`config.mk`:
```
export PLATFORM = asap7
export DESIGN_NAME = fetch_ctrl
export DESIGN_NICKNAME = d
export VERILOG_FILES = /design/src/rtl/fetch_ctrl.sv
export SDC_FILE = /design/constraint.sdc
export NUM_CORES = 1
export LEC_CHECK = 0
export ABC_AREA = 1
export ABC_CLOCK_PERIOD_IN_PS = 570
export BUFFER_PORTS_ARGS = -buffer_cell BUFx2_ASAP7_75t_R
export CAP_MARGIN = 20
export CORE_ASPECT_RATIO = 2
export CORE_MARGIN = 0.5
export CORE_UTILIZATION = 45
export CORNER = TC
export DETAILED_ROUTE_END_ITERATION = 16
export PLACE_DENSITY = 0.71
export SLEW_MARGIN = 40
export SYNTH_ARGS = -nofsm -noshare
export SYNTH_HDL_FRONTEND = slang
export SYNTH_SLANG_ARGS = --single-unit
```
`constraint.sdc`:
```
# times in ps, capacitances in fF
create_clock -name i_clk -period 570 [get_ports i_clk]
set_input_delay 114 -clock i_clk [delete_from_list [all_inputs] [get_ports i_clk]]
set_output_delay 114 -clock i_clk [all_outputs]
set_load 2 [all_outputs]
```
`src/rtl/fetch_ctrl.sv`:
```
// fetch_ctrl: instruction fetch controller.
// Issues one word request at a time, buffers the returned instruction for
// decode, and handles redirects, traps, misaligned targets and hazard stalls.
//
// Handshake: a request is outstanding while o_imem_req is 1. o_imem_addr stays
// stable until i_imem_ack. An ack is honoured only while o_imem_req is 1 or
// while the FSM is draining a cancelled request. Any other ack is ignored.
// On the decode side, o_fetch_valid marks a buffered instruction. That
// instruction is consumed in the first cycle where decode is not stalled and
// no redirect or trap is present.

`ifndef XLEN_32b
`define XLEN_32b 1
`endif
`ifndef XLEN_64b
`define XLEN_64b 2
`endif
`ifndef NO_E
`define NO_E 4'hf
`endif

module fetch_ctrl #(
  parameter int                         XLEN     = `XLEN_64b,
  parameter logic [(1<<(XLEN+4))-1:0]   RESET_PC = '0
) (
  input  logic                        i_clk,
  input  logic                        i_rst_n,
  input  logic                        i_stall_d,
  input  logic                        i_redirect,
  input  logic [(1<<(XLEN+4))-1:0]    i_redirect_pc,
  input  logic                        i_trap,
  input  logic [(1<<(XLEN+4))-1:0]    i_trap_pc,
  input  logic                        i_imem_ack,
  input  logic [31:0]                 i_imem_rdata,
  output logic                        o_imem_req,
  output logic [(1<<(XLEN+4))-1:0]    o_imem_addr,
  output logic [31:0]                 o_instr_f,
  output logic [(1<<(XLEN+4))-1:0]    o_pc_f,
  output logic [(1<<(XLEN+4))-1:0]    o_pc_p4_f,
  output logic [3:0]                  o_exception_code_f,
  output logic                        o_if_id_stall,
  output logic                        o_if_id_flush,
  output logic                        o_exception_f_stall,
  output logic                        o_fetch_valid
);

  localparam int          W              = 1 << (XLEN + 4);
  localparam logic [31:0] NOP_INSTR      = 32'h00000013;
  localparam logic [3:0]  EXC_MISALIGNED = 4'd0;
  localparam logic [3:0]  EXC_NONE       = `NO_E;
  localparam logic [W-1:0] PC_STEP       = W'(4);

  // FETCH    : request the word at r_pc (or flag it when misaligned)
  // HOLD     : fetch buffer full, waiting for decode to consume it
  // DRAIN    : a cancelled request is still in flight; discard its ack
  // EXC_WAIT : a faulting instruction was consumed; wait for trap entry
  typedef enum logic [1:0] {
    FETCH    = 2'd0,
    HOLD     = 2'd1,
    DRAIN    = 2'd2,
    EXC_WAIT = 2'd3
  } state_t;

  state_t       r_state;
  logic [W-1:0] r_pc;
  logic [31:0]  r_instr;
  logic [W-1:0] r_pc_f;
  logic [W-1:0] r_pc_p4;
  logic [3:0]   r_code;
  logic         r_valid;

  logic         w_pc_aligned;
  logic         w_req;
  logic         w_ack;
  logic         w_ctrl;
  logic [W-1:0] w_target;
  logic         w_consume;

  // Request, redirect and consume decode. These depend only on registers and
  // the current-cycle control inputs.
  always_comb begin
    w_pc_aligned = (r_pc[1:0] == 2'b00);
    w_req        = (r_state == FETCH) && w_pc_aligned;
    w_ack        = i_imem_ack && (w_req || (r_state == DRAIN));
    w_ctrl       = i_trap || i_redirect;
    w_target     = i_trap ? i_trap_pc : i_redirect_pc;
    w_consume    = (r_state == HOLD) && !i_stall_d && !w_ctrl;
  end

  // Main fetch FSM, PC register and fetch buffer.
  always_ff @(posedge i_clk) begin
    if (!i_rst_n) begin
      r_state <= FETCH;
      r_pc    <= RESET_PC;
      r_instr <= '0;
      r_pc_f  <= '0;
      r_pc_p4 <= '0;
      r_code  <= EXC_NONE;
      r_valid <= 1'b0;
    end else begin
      case (r_state)
        FETCH: begin
          if (w_ctrl) begin
            // A request that is still waiting for its ack must be drained
            // before the new target can be requested.
            r_pc    <= w_target;
            r_valid <= 1'b0;
            if (w_req && !i_imem_ack) begin
              r_state <= DRAIN;
            end else begin
              r_state <= FETCH;
            end
          end else if (!w_pc_aligned) begin
            // Misaligned target: hand a NOP to decode, tagged with the
            // misaligned-fetch code, without touching memory.
            r_instr <= NOP_INSTR;
            r_pc_f  <= r_pc;
            r_pc_p4 <= r_pc + PC_STEP;
            r_code  <= EXC_MISALIGNED;
            r_valid <= 1'b1;
            r_state <= HOLD;
          end else if (w_ack) begin
            r_instr <= i_imem_rdata;
            r_pc_f  <= r_pc;
            r_pc_p4 <= r_pc + PC_STEP;
            r_code  <= EXC_NONE;
            r_valid <= 1'b1;
            r_state <= HOLD;
          end
        end

        HOLD: begin
          if (w_ctrl) begin
            r_pc    <= w_target;
            r_valid <= 1'b0;
            r_state <= FETCH;
          end else if (w_consume) begin
            r_valid <= 1'b0;
            if (r_code != EXC_NONE) begin
              // Fetch stops here until the trap handler address arrives.
              r_state <= EXC_WAIT;
            end else begin
              r_pc    <= r_pc + PC_STEP;
              r_state <= FETCH;
            end
          end
        end

        DRAIN: begin
          if (w_ctrl) begin
            r_pc    <= w_target;
            r_valid <= 1'b0;
          end
          // The data of the cancelled request is dropped.
          if (i_imem_ack) begin
            r_state <= FETCH;
          end
        end

        EXC_WAIT: begin
          // Redirects cannot leave this state; only trap entry can.
          if (i_trap) begin
            r_pc    <= i_trap_pc;
            r_valid <= 1'b0;
            r_state <= FETCH;
          end
        end

        default: begin
          r_state <= FETCH;
        end
      endcase
    end
  end

  // Output mapping.
  always_comb begin
    o_imem_req          = w_req;
    o_imem_addr         = r_pc;
    o_instr_f           = r_instr;
    o_pc_f              = r_pc_f;
    o_pc_p4_f           = r_pc_p4;
    o_exception_code_f  = r_code;
    o_fetch_valid       = r_valid;
    o_exception_f_stall = (r_state == EXC_WAIT);
    o_if_id_stall       = i_stall_d;
    // An empty buffer that decode is not stalled on becomes a bubble.
    o_if_id_flush       = i_trap || i_redirect || (!r_valid && !i_stall_d);
  end

endmodule

```
`asap7_excerpts/config.mk`:
```
# From asap7/config.mk (excerpt)
# The design's config.mk overrides what is set with ?=.
export DONT_USE_CELLS          = *x1p*_ASAP7* *xp*_ASAP7*
export DONT_USE_CELLS          += SDF* ICG*
export PLACE_DENSITY ?= 0.60
export MIN_ROUTING_LAYER       ?= M2
export MIN_CLK_ROUTING_LAYER   ?= M4
export MAX_ROUTING_LAYER       ?= M7
```
`asap7_excerpts/tech.lef`:
```
# From asap7/lef/asap7_tech_1x_201209.lef (excerpt)
LAYER M2
  TYPE ROUTING ;
  DIRECTION HORIZONTAL ;
  WIDTH 0.018 ;
  PITCH 0.045 0.036 ;
END M2
LAYER M3
  TYPE ROUTING ;
  DIRECTION VERTICAL ;
  PITCH 0.036 ;
  WIDTH 0.018 ;
END M3
LAYER M4
  TYPE ROUTING ;
  DIRECTION HORIZONTAL ;
  PITCH 0.048 ;
  WIDTH 0.024 ;
END M4
LAYER M5
  TYPE ROUTING ;
  DIRECTION VERTICAL ;
  PITCH 0.048 ;
  WIDTH 0.024 ;
END M5
LAYER M6
  TYPE ROUTING ;
  DIRECTION HORIZONTAL ;
  PITCH 0.064 ;
  WIDTH 0.032 ;
END M6
LAYER M7
  TYPE ROUTING ;
  DIRECTION VERTICAL ;
  PITCH 0.064 ;
  WIDTH 0.032 ;
  TYPE ROUTING ;
  DIRECTION VERTICAL ;
END M7
# From asap7/lef/asap7sc7p5t_28_R_1x_220121a.lef (excerpt)
SITE asap7sc7p5t
  CLASS CORE ;
  SIZE 0.054 BY 0.270 ;
END asap7sc7p5t
```
`asap7_excerpts/setRC.tcl`:
```
# From asap7/setRC.tcl (excerpt)
# Resistance in kohm and capacitance in fF, per um of wire. Final timing uses extracted values instead.
set_layer_rc -layer M2 -resistance 4.62311E-02 -capacitance 1.84542E-01
set_layer_rc -layer M3 -resistance 3.63251E-02 -capacitance 1.53955E-01
set_layer_rc -layer M4 -resistance 2.03083E-02 -capacitance 1.89434E-01
set_layer_rc -layer M5 -resistance 1.93005E-02 -capacitance 1.71593E-01
set_layer_rc -layer M6 -resistance 1.18619E-02 -capacitance 1.76146E-01
set_layer_rc -layer M7 -resistance 1.25311E-02 -capacitance 1.47030E-01
set_wire_rc -signal -resistance 3.23151E-02 -capacitance 1.73323E-01
set_wire_rc -clock -resistance 5.13971E-02 -capacitance 1.44549E-01
```
`asap7_excerpts/cells.lib`:
```
/* Parts of the Liberty data used for synthesis and timing (excerpt, values as in the source).
   Cells: for some kinds of gate, the type with the most total area after synthesis (run 1). Some
   cells of the worst setup path after synthesis (run 1) are included. Some of that path's arcs have
   their delay table, in full. Where several tables fit an arc's edges, the slowest sets its delay;
   tables that set no delay on this path are left out. Further tables are examples, with their first
   few index points only. Units and nominal conditions, the same in each file, are given once.
   Everything else is left out. */
/* asap7/lib/NLDM/asap7sc7p5t_AO_RVT_TT_nldm_211120.lib.gz */
library (asap7sc7p5t_AO_RVT_TT_nldm_211120) {
  delay_model : table_lookup;
  capacitive_load_unit (1,ff);
  leakage_power_unit : "1pW";
  time_unit : "1ps";
  voltage_unit : "1V";
  nom_temperature : 25;
  nom_voltage : 0.7;
  operating_conditions (PVT_0P7V_25C) {
    process : 1;
    temperature : 25;
    voltage : 0.7;
  }
  lu_table_template (delay_template_7x7_x1) {
    variable_1 : input_net_transition;
    variable_2 : total_output_net_capacitance;
  }
  cell (AOI22x1_ASAP7_75t_R) {
    area : 0.1458;
    pin (Y) {
      direction : output;
      function : "(!A1 * !B1) + (!A1 * !B2) + (!A2 * !B1) + (!A2 * !B2)";
      max_capacitance : 46.08;
      timing () {
        related_pin : "A1";
        timing_sense : negative_unate;
        timing_type : combinational;
        when : "(A2 * !B1 * B2)";
        cell_rise (delay_template_7x7_x1) {
          index_1 ("5, 10, 20, 40, 80, 160, 320");
          index_2 ("0.72, 1.44, 2.88, 5.76, 11.52, 23.04, 46.08");
          values ( \
            "11.9119, 14.7944, 20.4675, 31.5517, 53.8371, 98.3511, 187.298", \
            "13.4671, 16.2795, 21.9678, 33.1668, 55.4268, 99.8617, 188.826", \
            "16.7676, 19.6, 25.3211, 36.3943, 58.5969, 103.19, 192.053", \
            "21.9126, 25.5721, 31.938, 43.2274, 65.4232, 109.912, 199.118", \
            "28.8162, 33.653, 42.343, 56.1281, 79.0541, 123.412, 211.891", \
            "38.3388, 44.8957, 56.3302, 74.6588, 104.421, 150.916, 240.135", \
            "51.9331, 60.1786, 75.2712, 100.159, 138.981, 200.812, 295.481" \
          );
        }
      }
    }
    pin (A1) {
      direction : input;
      capacitance : 1.07125;
    }
    pin (A2) {
      direction : input;
      capacitance : 1.20547;
    }
    pin (B1) {
      direction : input;
      capacitance : 0.977455;
    }
    pin (B2) {
      direction : input;
      capacitance : 1.12135;
    }
  }
}
/* asap7/lib/NLDM/asap7sc7p5t_INVBUF_RVT_TT_nldm_220122.lib.gz */
library (asap7sc7p5t_INVBUF_RVT_TT_nldm_211120) {
  lu_table_template (delay_template_7x7_x1) {
    variable_1 : input_net_transition;
    variable_2 : total_output_net_capacitance;
  }
  cell (BUFx3_ASAP7_75t_R) {
    area : 0.08748;
    pin (Y) {
      direction : output;
      function : "A";
      max_capacitance : 92.16;
      timing () {
        related_pin : "A";
        timing_sense : positive_unate;
        timing_type : combinational;
        cell_rise (delay_template_7x7_x1) {
          index_1 ("5, 10, 20, 40, 80, 160, 320");
          index_2 ("1.44, 2.88, 5.76, 11.52, 23.04, 46.08, 92.16");
          values ( \
            "15.3359, 17.743, 21.9643, 29.8402, 45.2127, 75.7325, 136.685", \
            "17.108, 19.5031, 23.7218, 31.6066, 46.9681, 77.5072, 138.462", \
            "20.3993, 22.7706, 26.961, 34.7612, 50.1283, 80.6707, 141.619", \
            "25.6271, 28.069, 32.3295, 40.228, 55.5787, 85.9752, 146.954", \
            "32.6833, 35.2581, 39.5581, 47.4627, 62.842, 93.3083, 154.336", \
            "41.9449, 44.8229, 49.3642, 57.2867, 72.6131, 103.187, 164.469", \
            "53.6869, 56.99, 62.0785, 70.2437, 85.4655, 115.86, 176.886" \
          );
        }
      }
    }
    pin (A) {
      direction : input;
      capacitance : 0.62959;
    }
  }
}
/* asap7/lib/NLDM/asap7sc7p5t_OA_RVT_TT_nldm_211120.lib.gz */
library (asap7sc7p5t_OA_RVT_TT_nldm_211120) {
  power_lut_template (power_template_7x7_x1) {
    variable_1 : input_transition_time;
    variable_2 : total_output_net_capacitance;
  }
  cell (OA21x2_ASAP7_75t_R) {
    area : 0.10206;
    leakage_power () {
      value : 177.822;
    }
    pin (Y) {
      direction : output;
      function : "(A1 * B) + (A2 * B)";
      max_capacitance : 92.16;
      internal_power () {
        related_pin : "B";
        when : "(!A1 * A2)";
        rise_power (power_template_7x7_x1) {
          index_1 ("5, 10");
          index_2 ("1.44, 2.88");
          values ( \
            "0.171632, 0.179926", \
            "0.167973, 0.176017" \
          );
        }
      }
    }
    pin (A1) {
      direction : input;
      capacitance : 0.554684;
    }
    pin (A2) {
      direction : input;
      capacitance : 0.584891;
    }
    pin (B) {
      direction : input;
      capacitance : 0.572654;
    }
  }
}
/* asap7/lib/NLDM/asap7sc7p5t_SEQ_RVT_TT_nldm_220123.lib */
library (asap7sc7p5t_SEQ_RVT_TT_nldm_220123) {
  power_lut_template (passive_power_template_7x1) {
    variable_1 : input_transition_time;
  }
  cell (DFFHQNx1_ASAP7_75t_R) {
    area : 0.2916;
    leakage_power () {
      value : 229.737;
    }
    pin (QN) {
      direction : output;
      function : "IQN";
      max_capacitance : 46.08;
    }
    pin (CLK) {
      direction : input;
      capacitance : 0.474736;
      internal_power () {
        when : "(!D * !QN)";
        fall_power (passive_power_template_7x1) {
          index_1 ("5, 10, 20");
          values ( \
            "0.573837, 0.570405, 0.564506" \
          );
        }
      }
    }
    pin (D) {
      direction : input;
      capacitance : 0.558822;
    }
    ff (IQN,IQNN) {
      clocked_on : "CLK";
      next_state : "!D";
    }
  }
}
/* asap7/lib/NLDM/asap7sc7p5t_SIMPLE_RVT_TT_nldm_211120.lib.gz */
library (asap7sc7p5t_SIMPLE_RVT_TT_nldm_211120) {
  cell (AND2x2_ASAP7_75t_R) {
    area : 0.08748;
    leakage_power () {
      value : 149.786;
    }
    pin (Y) {
      direction : output;
      function : "(A * B)";
      max_capacitance : 92.16;
    }
    pin (A) {
      direction : input;
      capacitance : 0.483326;
    }
    pin (B) {
      direction : input;
      capacitance : 0.526322;
    }
  }
  cell (NAND2x1_ASAP7_75t_R) {
    area : 0.08748;
    leakage_power () {
      value : 91.2355;
    }
    pin (Y) {
      direction : output;
      function : "(!A) + (!B)";
      max_capacitance : 46.08;
    }
    pin (A) {
      direction : input;
      capacitance : 0.990183;
    }
    pin (B) {
      direction : input;
      capacitance : 0.990331;
    }
  }
  cell (NOR2x1_ASAP7_75t_R) {
    area : 0.08748;
    leakage_power () {
      value : 82.0628;
    }
    pin (Y) {
      direction : output;
      function : "(!A * !B)";
      max_capacitance : 46.08;
    }
    pin (A) {
      direction : input;
      capacitance : 1.00136;
    }
    pin (B) {
      direction : input;
      capacitance : 1.01718;
    }
  }
}
```
After elaboration in Yosys (flattened, before gate mapping)

Cells that the tools add are included.

Register bits: 231
Bits of input ports: 166
Output and inout port bits: 233
Word-level logic and storage cells: 74

Add/subtract/negate cells: 1
Equality and inequality tests: 12
Multiplexer cells: 33
Bitwise logic cells: 1
Reductions and logical operators: 20

Operator list:

| kind                                                            | number |
|---|---|
| 64-bit two-way mux                                              | 10 |
| 64-bit one-hot mux with 3 select lines                          | 1 |
| 64-bit by 3-bit adder with 64-bit output, second input constant | 1 |
| 32-bit two-way mux                                              | 2 |
| 2-bit two-way mux                                               | 9 |
| 4-bit AND reduction                                             | 3 |
| 4-bit two-way mux                                               | 2 |
| 4-bit != test, second input constant                            | 2 |
| 2-bit one-hot mux with 4 select lines                           | 1 |
| 1-bit two-way mux                                               | 7 |
| 1-bit logical AND                                               | 6 |
| 2-bit != test, second input constant                            | 3 |
| 3-bit != test, second input constant                            | 2 |
| 2-bit == test, second input constant                            | 2 |
| 1-bit zero test                                                 | 4 |
| 2-bit zero test                                                 | 2 |
| 2-bit by 1-bit != test with 1-bit output, second input constant | 2 |
| 1-bit one-hot mux with 4 select lines                           | 1 |
| 1-bit logical OR                                                | 3 |
| 3-bit AND reduction                                             | 1 |
| 2-bit by 1-bit == test with 1-bit output, second input constant | 1 |
| 2-bit OR reduction                                              | 1 |
| 1-bit NOT                                                       | 1 |

Longest topological paths before layout

Gate-level depths: netlist (run 1).

Depth after elaboration: 8
Depth in mapped cells: 11
Mapped depth without buffers: 9

Least setup slack after synthesis (run 1)

Ideal clock, no wire load.

Path type: input-to-reg
Start point: input port i_trap
End point: register r_pc[40] (netlist: o_imem_addr[40])
Setup time: 21.0 ps
Data arrival time: 344.1 ps
Required time: 549.0 ps
Setup slack: 204.9 ps
Stages: 10
Path buffers: 3
Path through: BUFx3 -> NOR2x2 -> AND2x2 -> AOI22x1 -> NAND2x1 -> AOI21x1 -> BUFx3 -> BUFx6f -> OAI21x1 -> AOI21x1

Cells in the longest elaborated chain, start to end: 5
Elaborated cells between the ends (all ways): 12
Classes of those cells: 4 x eq/ne; 4 x mux; 4 x reduce/logical

Ends and longest elaborated chain:

| element                              | line | RTL |
|---|---|---|
| start: declaration                   | 31   | `input logic i_trap,` |
| 1-bit logical OR                     | 85   | `w_ctrl = i_trap \|\| i_redirect;` |
| 1-bit zero test                      | 87   | `w_consume = (r_state == HOLD) && !i_stall_d && !w_ctrl;` |
| 1-bit logical AND                    | 87   |  |
| 3-bit != test (no source line)       | n/a  |  |
| 4-bit AND reduction (no source line) | n/a  |  |
| end signal: assignment               | 106  | `r_pc <= w_target;` |
| end signal: assignment               | 134  | `r_pc <= w_target;` |
| end signal: assignment               | 143  | `r_pc <= r_pc + PC_STEP;` |
| end: declaration                     | 65   | `logic [W-1:0] r_pc;` |

Parallel ways exist; a longest one is shown, timed or not. The select of a mux whose other input is x is not followed.
A chain may end at the register's enable or synchronous reset.

Worst setup path after layout (run 1)

Start point: register r_state[1]
End point: register r_pc[47] (netlist: o_imem_addr[47])

Cells in the longest elaborated chain, start to end: 5
Elaborated cells between the ends (all ways): 13
Classes of those cells: 7 x eq/ne; 1 x mux; 5 x reduce/logical

Ends and longest elaborated chain:

| element                                  | line    | RTL |
|---|---|---|
| start: declaration                       | 64      | `state_t r_state;` |
| start signal: assignment                 | 93      | `r_state <= FETCH;` |
| start signal: assignment                 | 109     | `r_state <= DRAIN;` |
| start signal: assignment                 | 111     | `r_state <= FETCH;` |
| 2-bit by 1-bit == test with 1-bit output | 87, 101 |  |
| 1-bit logical AND (2 in a row)           | 87      |  |
| 3-bit != test (no source line)           | n/a     |  |
| 4-bit AND reduction (no source line)     | n/a     |  |

Parallel ways exist; a longest one is shown, timed or not.

Use of the excerpt's cells after synthesis (run 1)

Cells by type:

| library cell                  | number | total area (um^2) |
|---|---|---|
| DFFHQNx1                      | 226    | 65.902 |
| OA21x2                        | 198    | 20.208 |
| NOR2x1                        | 177    | 15.484 |
| NAND2x1                       | 147    | 12.860 |
| AND2x2                        | 126    | 11.022 |
| AOI22x1                       | 20     | 2.916 |
| BUFx3                         | 12     | 1.050 |
| types not in the excerpt (20) | 754    | 64.648 |
| all cells                     | 1660   | 194.089 |

Slew, load and delay along the worst setup path after synthesis (run 1)

Ideal clock, no wire load.

Path type: input-to-reg
Arrival at the input port: 114.0 ps

Arcs:

| library cell | arc     | edge in and out | input slew (ps) | fanout | output load (fF) | cell delay (ps) |
|---|---|---|---|---|---|---|
| BUFx3        | A -> Y  | rise -> rise    | 0.0             | 10     | 7.09             | 22.0 |
| NOR2x2       | A -> Y  | rise -> fall    | 24.8            | 7      | 4.47             | 20.6 |
| AND2x2       | A -> Y  | fall -> fall    | 23.4            | 3      | 2.55             | 28.9 |
| AOI22x1      | A1 -> Y | fall -> rise    | 13.7            | 3      | 2.55             | 21.9 |
| NAND2x1      | B -> Y  | rise -> fall    | 32.6            | 2      | 1.67             | 16.4 |
| AOI21x1      | B -> Y  | fall -> rise    | 19.3            | 7      | 5.07             | 31.9 |
| BUFx3        | A -> Y  | rise -> rise    | 50.6            | 10     | 6.67             | 35.5 |
| BUFx6f       | A -> Y  | rise -> rise    | 24.5            | 10     | 9.52             | 26.1 |
| OAI21x1      | A2 -> Y | rise -> fall    | 18.5            | 1      | 1.13             | 12.2 |
| AOI21x1      | B -> Y  | fall -> rise    | 22.7            | 1      | 0.56             | 14.6 |

Data arrival time: 344.1 ps
Required time: 549.0 ps
Setup slack: 204.9 ps

==> impl_metrics.xml, run 1 <==
<?xml version="1.0" encoding="UTF-8"?>
<metrics>
  <group name="worst_setup_path">
    <metric name="timing.critical_path.arrival" unit="ps">499</metric>
    <metric name="cpLargestDelayFamily" unit="">buffers and inverters</metric>
    <metric name="crit_chain" unit="">INVx2 -&gt; NOR2x1 -&gt; AND2x2 -&gt; AOI22x1 -&gt; NAND2x1 -&gt; AOI21x1 -&gt; BUFx6f -&gt; BUFx24 -&gt; BUFx24 -&gt; AND2x2 -&gt; AOI21x1</metric>
    <metric name="critical-path-max-stage-delay" unit="ps">79</metric>
    <metric name="timing.critical_path.buf_inv" unit="">4</metric>
    <metric name="critPathLaunchType" unit="">flip-flop</metric>
    <metric name="critical_path_class" unit="">reg -&gt; reg</metric>
    <metric name="crit_fanout" unit="">40</metric>
    <metric name="crit_path_end_kind" unit="">flip-flop</metric>
    <metric name="worst_ep_required_time" unit="ps">633</metric>
    <metric name="crit_path_top_delay_cell" unit="">DFFHQNx1_ASAP7_75t_R</metric>
  </group>
  <group name="die">
    <metric name="floorplan.initialDensity" unit="%">45.5</metric>
    <metric name="design.core.area" unit="um^2">427</metric>
    <metric name="die_area" unit="um^2">476</metric>
    <metric name="core.rowCount" unit="">108</metric>
    <metric name="chipWidth" unit="um">15.7</metric>
    <metric name="chipHeight" unit="um">30.4</metric>
    <metric name="pin_count" unit="">399</metric>
  </group>
  <group name="clocking">
    <metric name="clock_latency" unit="ps">82</metric>
    <metric name="cts_inserted_buffers" unit="">13</metric>
    <metric name="cts-hold-fix-buffers" unit="">0</metric>
    <metric name="cts_root_buf" unit="">BUFx8_ASAP7_75t_R</metric>
    <metric name="postCtsResizedCells" unit="">0</metric>
    <metric name="cts_max_path_buffers" unit="">3</metric>
    <metric name="clock_transition_time_at_the_flip_flop_clock_pins_of_the_worst_setup_and_hold_paths" unit="ps">18</metric>
    <metric name="cts_tree" unit="">done</metric>
    <metric name="clock_tree.htree_level_count" unit="">1</metric>
    <metric name="clock-sinks" unit="">226</metric>
    <metric name="post-cts-setup-buffer-count" unit="">0</metric>
  </group>
  <group name="timing">
    <metric name="grt_setup_unrepaired" unit="">false</metric>
    <metric name="max_slew_margin" unit="%">35.4</metric>
    <metric name="min_period_over_period" unit="%">76.5</metric>
    <metric name="post-route-min-period" unit="ps">436</metric>
    <metric name="achievable-frequency" unit="MHz">2290</metric>
    <metric name="clock_skew" unit="ps">7.80</metric>
    <metric name="fin_setup_tns" unit="ps">0</metric>
    <metric name="post-route-worst-setup-slack" unit="ps">134</metric>
    <metric name="report.final.slew_viol_count" unit="">0</metric>
    <metric name="timing.final.hold_violations" unit="">0</metric>
    <metric name="tightestPinTransition" unit="ps">207</metric>
    <metric name="finalSetupViolations" unit="">0</metric>
  </group>
  <group name="drt">
    <metric name="vias" unit="">15232</metric>
    <metric name="routed_wirelength" unit="um">5270</metric>
    <metric name="drt_first_pass_iters" unit="">3</metric>
    <metric name="vias_per_cell" unit="">6.86</metric>
    <metric name="route.antenna.remaining_nets" unit="">0</metric>
    <metric name="routed_wire_length_per_instance" unit="um">2.37</metric>
    <metric name="initial_drc_count" unit="">185</metric>
    <metric name="detail_route.drc_violations" unit="">0</metric>
  </group>
  <group name="worst_hold_path">
    <metric name="hold_path_class" unit="">in -&gt; reg</metric>
  </group>
  <group name="grt">
    <metric name="groute.usage.overall" unit="%">13.1</metric>
    <metric name="global_route_wire_length_before_repair" unit="um">7880</metric>
    <metric name="vias_in_the_first_global_route" unit="">14557</metric>
    <metric name="grt_start_max_net_pins" unit="">79</metric>
    <metric name="overflow" unit="">0</metric>
  </group>
  <group name="synthesis">
    <metric name="synth.yosys.warnings" unit="">1</metric>
    <metric name="flip_flop_and_latch_count_after_synthesis" unit="">226</metric>
    <metric name="async_reset_ff_share" unit="%">0</metric>
    <metric name="ys_dominant_reg_cell" unit="">DFFHQNx1_ASAP7_75t_R</metric>
    <metric name="syn_inst" unit="">1660</metric>
    <metric name="mappedNetlistNets" unit="">1826</metric>
    <metric name="synth_sequential_area_ratio" unit="%">34.0</metric>
    <metric name="post_synth.cell_area_avg" unit="um^2">0.117</metric>
    <metric name="synth_cell_types" unit="">27</metric>
    <metric name="netlist_area" unit="um^2">194</metric>
  </group>
  <group name="cells_and_area">
    <metric name="area_growth_from_synthesis_to_layout" unit="%">19.8</metric>
    <metric name="final_layout_size_suffix_gt1_share" unit="%">41.2</metric>
    <metric name="nets" unit="">2164</metric>
    <metric name="layout_commonest_cell" unit="">BUFx2_ASAP7_75t_R</metric>
    <metric name="mostFrequentLayoutCells" unit="">399 x BUFx2_ASAP7_75t_R, 248 x INVx1_ASAP7_75t_R, 226 x DFFHQNx1_ASAP7_75t_R</metric>
    <metric name="num_antenna_cells" unit="">0</metric>
    <metric name="multiInputGateArea" unit="um^2">109</metric>
    <metric name="fillers" unit="">2402</metric>
    <metric name="final-seq-area" unit="um^2">65.9</metric>
  </group>
  <group name="placed_design">
    <metric name="place_worst_setup_slack" unit="ps">87.9</metric>
    <metric name="hpwlAfterDp" unit="um">4190</metric>
    <metric name="place.gp.congestion" unit="">0.567</metric>
    <metric name="numPortBuffers" unit="">398</metric>
  </group>
  <group name="outcome">
    <metric name="outcome" unit="">complete, no violations</metric>
  </group>
  <group name="power">
    <metric name="power.density_cell_area" unit="mW/mm^2">5560</metric>
    <metric name="ir_drop" unit="mV">2.94</metric>
    <metric name="static-leakage-power" unit="nW">210</metric>
  </group>
  <group name="job">
    <metric name="timing.max_cap.violations" unit="">0</metric>
  </group>
</metrics>
## cells in the mapped netlist, types with 26 or more instances
| cell | instances | area [um^2] |
|---|---|---|
| AND2x2_ASAP7_75t_R | 126 | 11.0 |
| AO21x1_ASAP7_75t_R | 96 | 8.40 |
| AO32x1_ASAP7_75t_R | 42 | 4.90 |
| AOI21x1_ASAP7_75t_R | 91 | 10.6 |
| BUFx2_ASAP7_75t_R | 92 | 6.71 |
| DFFHQNx1_ASAP7_75t_R | 226 | 65.9 |
| INVx1_ASAP7_75t_R | 249 | 10.9 |
| NAND2x1_ASAP7_75t_R | 147 | 12.9 |
| NAND3x1_ASAP7_75t_R | 26 | 4.17 |
| NOR2x1_ASAP7_75t_R | 177 | 15.5 |
| OA21x2_ASAP7_75t_R | 198 | 20.2 |
| OAI21x1_ASAP7_75t_R | 77 | 8.98 |
| XOR2x2_ASAP7_75t_R | 32 | 5.13 |
## routing by layer
metal / wire length (um) / part of all wire [%] / global-route usage (%)
M3: 2920 / 55 / 30.9
M4: 409 / 7.8 / 2.52
M2: 1750 / 33 / 25.8
M5: 191 / 3.6 / 3.21
M6: 0 / 0 / 0
M7: 0 / 0 / 0
## final cells by class
type                            instances  area share [%]
Clock buffer                           20            2.03
Tap cell                              216            2.71
Timing Repair Buffer                  429            15.2
Sequential cell                       226            28.3
Multi-Input combinational cell       1076            46.9
Inverter                              252            4.78
Clock inverter                          1          0.0313
## sequential cells by signal, summed over array words and instances (netlist names)
| signal | count |
|---|---|
| o_pc_p4_f | 62 |
| o_exception_code_f | 1 |
| o_pc_f | 64 |
| o_imem_addr | 64 |
| r_state | 2 |
| o_fetch_valid | 1 |
| o_instr_f | 32 |
## kinds of logic after synthesis
kind of cell           share of synthesized area (%)
AO/OA/AOI/OAI                                   29.5
XOR/XNOR                                        2.64
buffers and inverters                           9.86
flip-flops                                      34.0
AND/OR/NAND/NOR                                 24.1
## per-stage QoR
| stage | hold WS, ps | cell area (um^2) | cells | total power [W] | util, % |
|---|---|---|---|---|---|
| floorplan | 56.7 | 194 | 1660 | 0.000859 | - |
| global placement | 66.6 | 223 | 2183 | 0.000959 | 52.3 |
| detailed placement | 66.3 | 225 | 2192 | 0.000967 | 52.8 |
| CTS | 54.6 | 230 | 2213 | 0.00129 | 53.9 |
| global route | 55.8 | 233 | 2220 | 0.00133 | 54.5 |
| finish | 59.0 | 233 | 2220 | 0.00129 | 54.5 |
## power by group
group          total (W)  switching [W]  internal [W]  leakage (nW)
clock           0.000334       0.000162      0.000172          7.24
sequential      0.000570      0.0000324      0.000537          50.6
combinational   0.000389       0.000211      0.000178           152
## worst register-to-register path, delay by kind of cell, from the launching register on
kind | cells | stage delay, ps
and+or+nand+nor | 4 | 152
buffers and inverters | 4 | 136
DFF | 1 | 79
AOI/OAI and AO/OA | 3 | 51
## final timing paths
check	start	end	cells past startpoint	slack, ps
min reg2reg	o_pc_p4_f[17]$_SDFFE_PN0P_	o_pc_p4_f[17]$_SDFFE_PN0P_	2	67
min	i_redirect_pc[31]	o_imem_addr[31]$_SDFFE_PN0P_	3	59
max reg2reg	r_state[1]$_SDFFE_PN0P_	o_imem_addr[47]$_SDFFE_PN0P_	11	134
max	r_state[1]$_SDFFE_PN0P_	o_imem_addr[47]$_SDFFE_PN0P_	11	134
No activity file was read; power rests on OpenSTA's default activity.
==> run 2, diff against run 1 <==
- ABC_AREA: 1 -> 0
- ABC_CLOCK_PERIOD_IN_PS: 570 -> 388
- PLACE_DENSITY: 0.71 -> 0.74
- clock period: 570 -> 388 ps (I/O delays scaled with it)
==> impl_metrics.xml, run 2 <==
<?xml version="1.0" encoding="UTF-8"?>
<metrics>
  <group name="cells_and_area">
    <metric name="final_layout_size_suffix_gt1_share" unit="%">44.8</metric>
    <metric name="num_antenna_cells" unit="">0</metric>
    <metric name="fillers" unit="">2086</metric>
    <metric name="mostFrequentLayoutCells" unit="">398 x BUFx2_ASAP7_75t_R, 238 x INVx1_ASAP7_75t_R, 226 x DFFHQNx1_ASAP7_75t_R</metric>
    <metric name="final_area" unit="um^2">211</metric>
    <metric name="multiInputGateArea" unit="um^2">88.6</metric>
    <metric name="layout_commonest_cell" unit="">BUFx2_ASAP7_75t_R</metric>
    <metric name="final-seq-area" unit="um^2">65.9</metric>
    <metric name="nets" unit="">1935</metric>
    <metric name="area_growth_from_synthesis_to_layout" unit="%">21.0</metric>
    <metric name="post_layout_nonfiller_instances" unit="">1978</metric>
  </group>
  <group name="clocking">
    <metric name="cts_root_buf" unit="">BUFx8_ASAP7_75t_R</metric>
    <metric name="cts_inserted_buffers" unit="">13</metric>
    <metric name="clock_latency" unit="ps">83</metric>
    <metric name="cts_max_path_buffers" unit="">3</metric>
    <metric name="clock_tree.htree_level_count" unit="">1</metric>
    <metric name="clock_transition_time_at_the_flip_flop_clock_pins_of_the_worst_setup_and_hold_paths" unit="ps">23</metric>
    <metric name="clock-sinks" unit="">226</metric>
    <metric name="cts-hold-fix-buffers" unit="">0</metric>
    <metric name="postCtsResizedCells" unit="">0</metric>
    <metric name="cts_tree" unit="">done</metric>
    <metric name="post-cts-setup-buffer-count" unit="">0</metric>
  </group>
  <group name="timing">
    <metric name="post-route-min-period" unit="ps">373</metric>
    <metric name="min_period_over_period" unit="%">96.0</metric>
    <metric name="fin_setup_tns" unit="ps">0</metric>
    <metric name="timing.final.hold_violations" unit="">0</metric>
    <metric name="report.final.slew_viol_count" unit="">0</metric>
    <metric name="achievable-frequency" unit="MHz">2680</metric>
    <metric name="clock_skew" unit="ps">8.01</metric>
    <metric name="grt_setup_unrepaired" unit="">false</metric>
    <metric name="max_slew_margin" unit="%">34.0</metric>
    <metric name="finalSetupViolations" unit="">0</metric>
    <metric name="tightestPinTransition" unit="ps">211</metric>
  </group>
  <group name="power">
    <metric name="ir_drop" unit="mV">3.72</metric>
    <metric name="power.density_cell_area" unit="mW/mm^2">8060</metric>
    <metric name="static-leakage-power" unit="nW">195</metric>
  </group>
  <group name="drt">
    <metric name="drt_first_pass_iters" unit="">4</metric>
    <metric name="m2Wirelength" unit="um">1650</metric>
    <metric name="vias" unit="">15145</metric>
    <metric name="vias_per_cell" unit="">7.66</metric>
    <metric name="routed_wire_length_per_instance" unit="um">2.61</metric>
    <metric name="route.antenna.remaining_nets" unit="">0</metric>
    <metric name="m4_wirelength" unit="um">568</metric>
    <metric name="m3WireLength" unit="um">2720</metric>
    <metric name="detail_route.drc_violations" unit="">0</metric>
    <metric name="initial_drc_count" unit="">511</metric>
    <metric name="routed_wirelength" unit="um">5170</metric>
  </group>
  <group name="worst_setup_path">
    <metric name="worst_ep_required_time" unit="ps">461</metric>
    <metric name="crit_fanout" unit="">7</metric>
    <metric name="timing.critical_path.arrival" unit="ps">446</metric>
    <metric name="critical_path_class" unit="">reg -&gt; reg</metric>
    <metric name="crit_path_end_kind" unit="">flip-flop</metric>
    <metric name="critPathLaunchType" unit="">flip-flop</metric>
  </group>
  <group name="synthesis">
    <metric name="async_reset_ff_share" unit="%">0</metric>
    <metric name="synth_sequential_area_ratio" unit="%">37.8</metric>
    <metric name="synth_cell_types" unit="">33</metric>
    <metric name="syn_inst" unit="">1427</metric>
    <metric name="synthMostInstantiatedCell" unit="">INVx1_ASAP7_75t_R</metric>
    <metric name="mappedNetlistNets" unit="">1593</metric>
    <metric name="synth.yosys.warnings" unit="">1</metric>
    <metric name="ys_dominant_reg_cell" unit="">DFFHQNx1_ASAP7_75t_R</metric>
    <metric name="flip_flop_and_latch_count_after_synthesis" unit="">226</metric>
    <metric name="post-synth-top-area-cell" unit="">DFFHQNx1_ASAP7_75t_R</metric>
    <metric name="synth_top_area_share" unit="%">37.8</metric>
    <metric name="synth_area_leaders" unit="">DFFHQNx1_ASAP7_75t_R 38%, OA211x2_ASAP7_75t_R 8.2%, AO21x1_ASAP7_75t_R 8.1%</metric>
    <metric name="synthTopCellsByCount" unit="">238 x INVx1_ASAP7_75t_R, 226 x DFFHQNx1_ASAP7_75t_R, 161 x AO21x1_ASAP7_75t_R, 122 x OA211x2_ASAP7_75t_R, 119 x BUFx2_ASAP7_75t_R</metric>
    <metric name="post_synth.cell_area_avg" unit="um^2">0.122</metric>
    <metric name="netlist_area" unit="um^2">174</metric>
  </group>
  <group name="worst_hold_path">
    <metric name="hold_path_class" unit="">in -&gt; reg</metric>
  </group>
  <group name="die">
    <metric name="chipHeight" unit="um">28.8</metric>
    <metric name="chipWidth" unit="um">14.9</metric>
    <metric name="floorplan.initialDensity" unit="%">45.8</metric>
    <metric name="core.rowCount" unit="">102</metric>
    <metric name="design.core.area" unit="um^2">381</metric>
    <metric name="die_area" unit="um^2">430</metric>
    <metric name="pin_count" unit="">399</metric>
  </group>
  <group name="grt">
    <metric name="groute.usage.overall" unit="%">14.1</metric>
    <metric name="overflow" unit="">0</metric>
    <metric name="grt_start_max_net_pins" unit="">97</metric>
    <metric name="vias_in_the_first_global_route" unit="">14112</metric>
    <metric name="global_route_wire_length_before_repair" unit="um">7730</metric>
  </group>
  <group name="placed_design">
    <metric name="place_inst" unit="">1958</metric>
    <metric name="numPortBuffers" unit="">398</metric>
    <metric name="placement.cell_area" unit="um^2">206</metric>
    <metric name="place.gp.congestion" unit="">0.581</metric>
    <metric name="hpwlAfterDp" unit="um">3940</metric>
  </group>
  <group name="job">
    <metric name="timing.max_cap.violations" unit="">0</metric>
  </group>
  <group name="outcome">
    <metric name="outcome" unit="">complete, no violations</metric>
  </group>
</metrics>
[run 2: cell count changes in the layout (fill, tap and decap cells not counted), moves of 37 or more]
cell	change
NAND2x1_ASAP7_75t_R	-123
OA211x2_ASAP7_75t_R	+116
AO221x1_ASAP7_75t_R	+40
AO22x1_ASAP7_75t_R	+50
OA21x2_ASAP7_75t_R	-124
AOI21x1_ASAP7_75t_R	-74
OAI21x1_ASAP7_75t_R	-66
AO21x1_ASAP7_75t_R	+65
OR4x1_ASAP7_75t_R	+37
NOR2x1_ASAP7_75t_R	-153
AND2x2_ASAP7_75t_R	-51
[run 2: critical path: stages (launching register included)]
cell	delay, ps
DFFHQNx1_ASAP7_75t_R	67
OR4x1_ASAP7_75t_R	51
OR5x1_ASAP7_75t_R	55
OR3x1_ASAP7_75t_R	56
BUFx3_ASAP7_75t_R	40
OR3x1_ASAP7_75t_R	37
AND2x2_ASAP7_75t_R	24
AO32x1_ASAP7_75t_R	30
[run 2: path summary, 6_finish.rpt]
kind         slack [ps]  depth (start not counted)                    startpoint                    endpoint
min reg2reg          59                          1    o_pc_p4_f[47]$_SDFFE_PN0P_  o_pc_p4_f[47]$_SDFFE_PN0P_
min                  22                          2               i_imem_rdata[1]   o_instr_f[1]$_SDFFE_PN0P_
max                  15                          7  o_imem_addr[21]$_SDFFE_PN0P_  o_pc_p4_f[62]$_SDFFE_PN0P_
max reg2reg          15                          7  o_imem_addr[21]$_SDFFE_PN0P_  o_pc_p4_f[62]$_SDFFE_PN0P_
[run 2: cells by family (layout without fill, tap and decap cells)]
logic type,after synthesis,in the layout,synth area share (%)
AO/OA/AOI/OAI,513,513,32.9
XOR/XNOR,16,16,1.47
buffers and inverters,363,710,11.4
flip-flops,226,226,37.8
AND/OR/NAND/NOR,309,309,16.5
[run 2: stage by stage]
stage	power, W	hold slack (ps)	util (%)	setup slack (ps)
after detailed placement	0.00122	58.5	54.1	29.9
after global placement	0.00122	59.1	54.1	32.0
after CTS	0.00170	17.5	55.4	23.3
after global routing	0.00174	17.1	55.4	10.6
after floorplan	0.00109	56.3	-	38.2
final	0.00170	21.7	55.4	15.5
[run 2: cell type report]
cell class              count  area share (%)
multi-input cells         838            42.0
flip-flops and latches    226            31.2
repair buffers            452            16.6
inverters                 238            4.94
well taps                 204            2.82
clock buffers              17            2.21
clock inverters             3           0.235
[run 2: layer usage]
metal / up-vias / global-route usage (%) / share of wire [%]
M6: 0 / 0 / 0
M4: 197 / 3.88 / 11
M3: 1121 / 31.7 / 53
M1: 5670 / - / -
M5: 0 / 4.03 / 4.5
M2: 8157 / 28.4 / 32
M7: - / 0 / 0
[run 2: power breakdown]
part,internal (W),switching [W]
logic,0.000202,0.000207
registers,0.000757,0.0000304
clock network,0.000259,0.000244
total,0.00122,0.000481
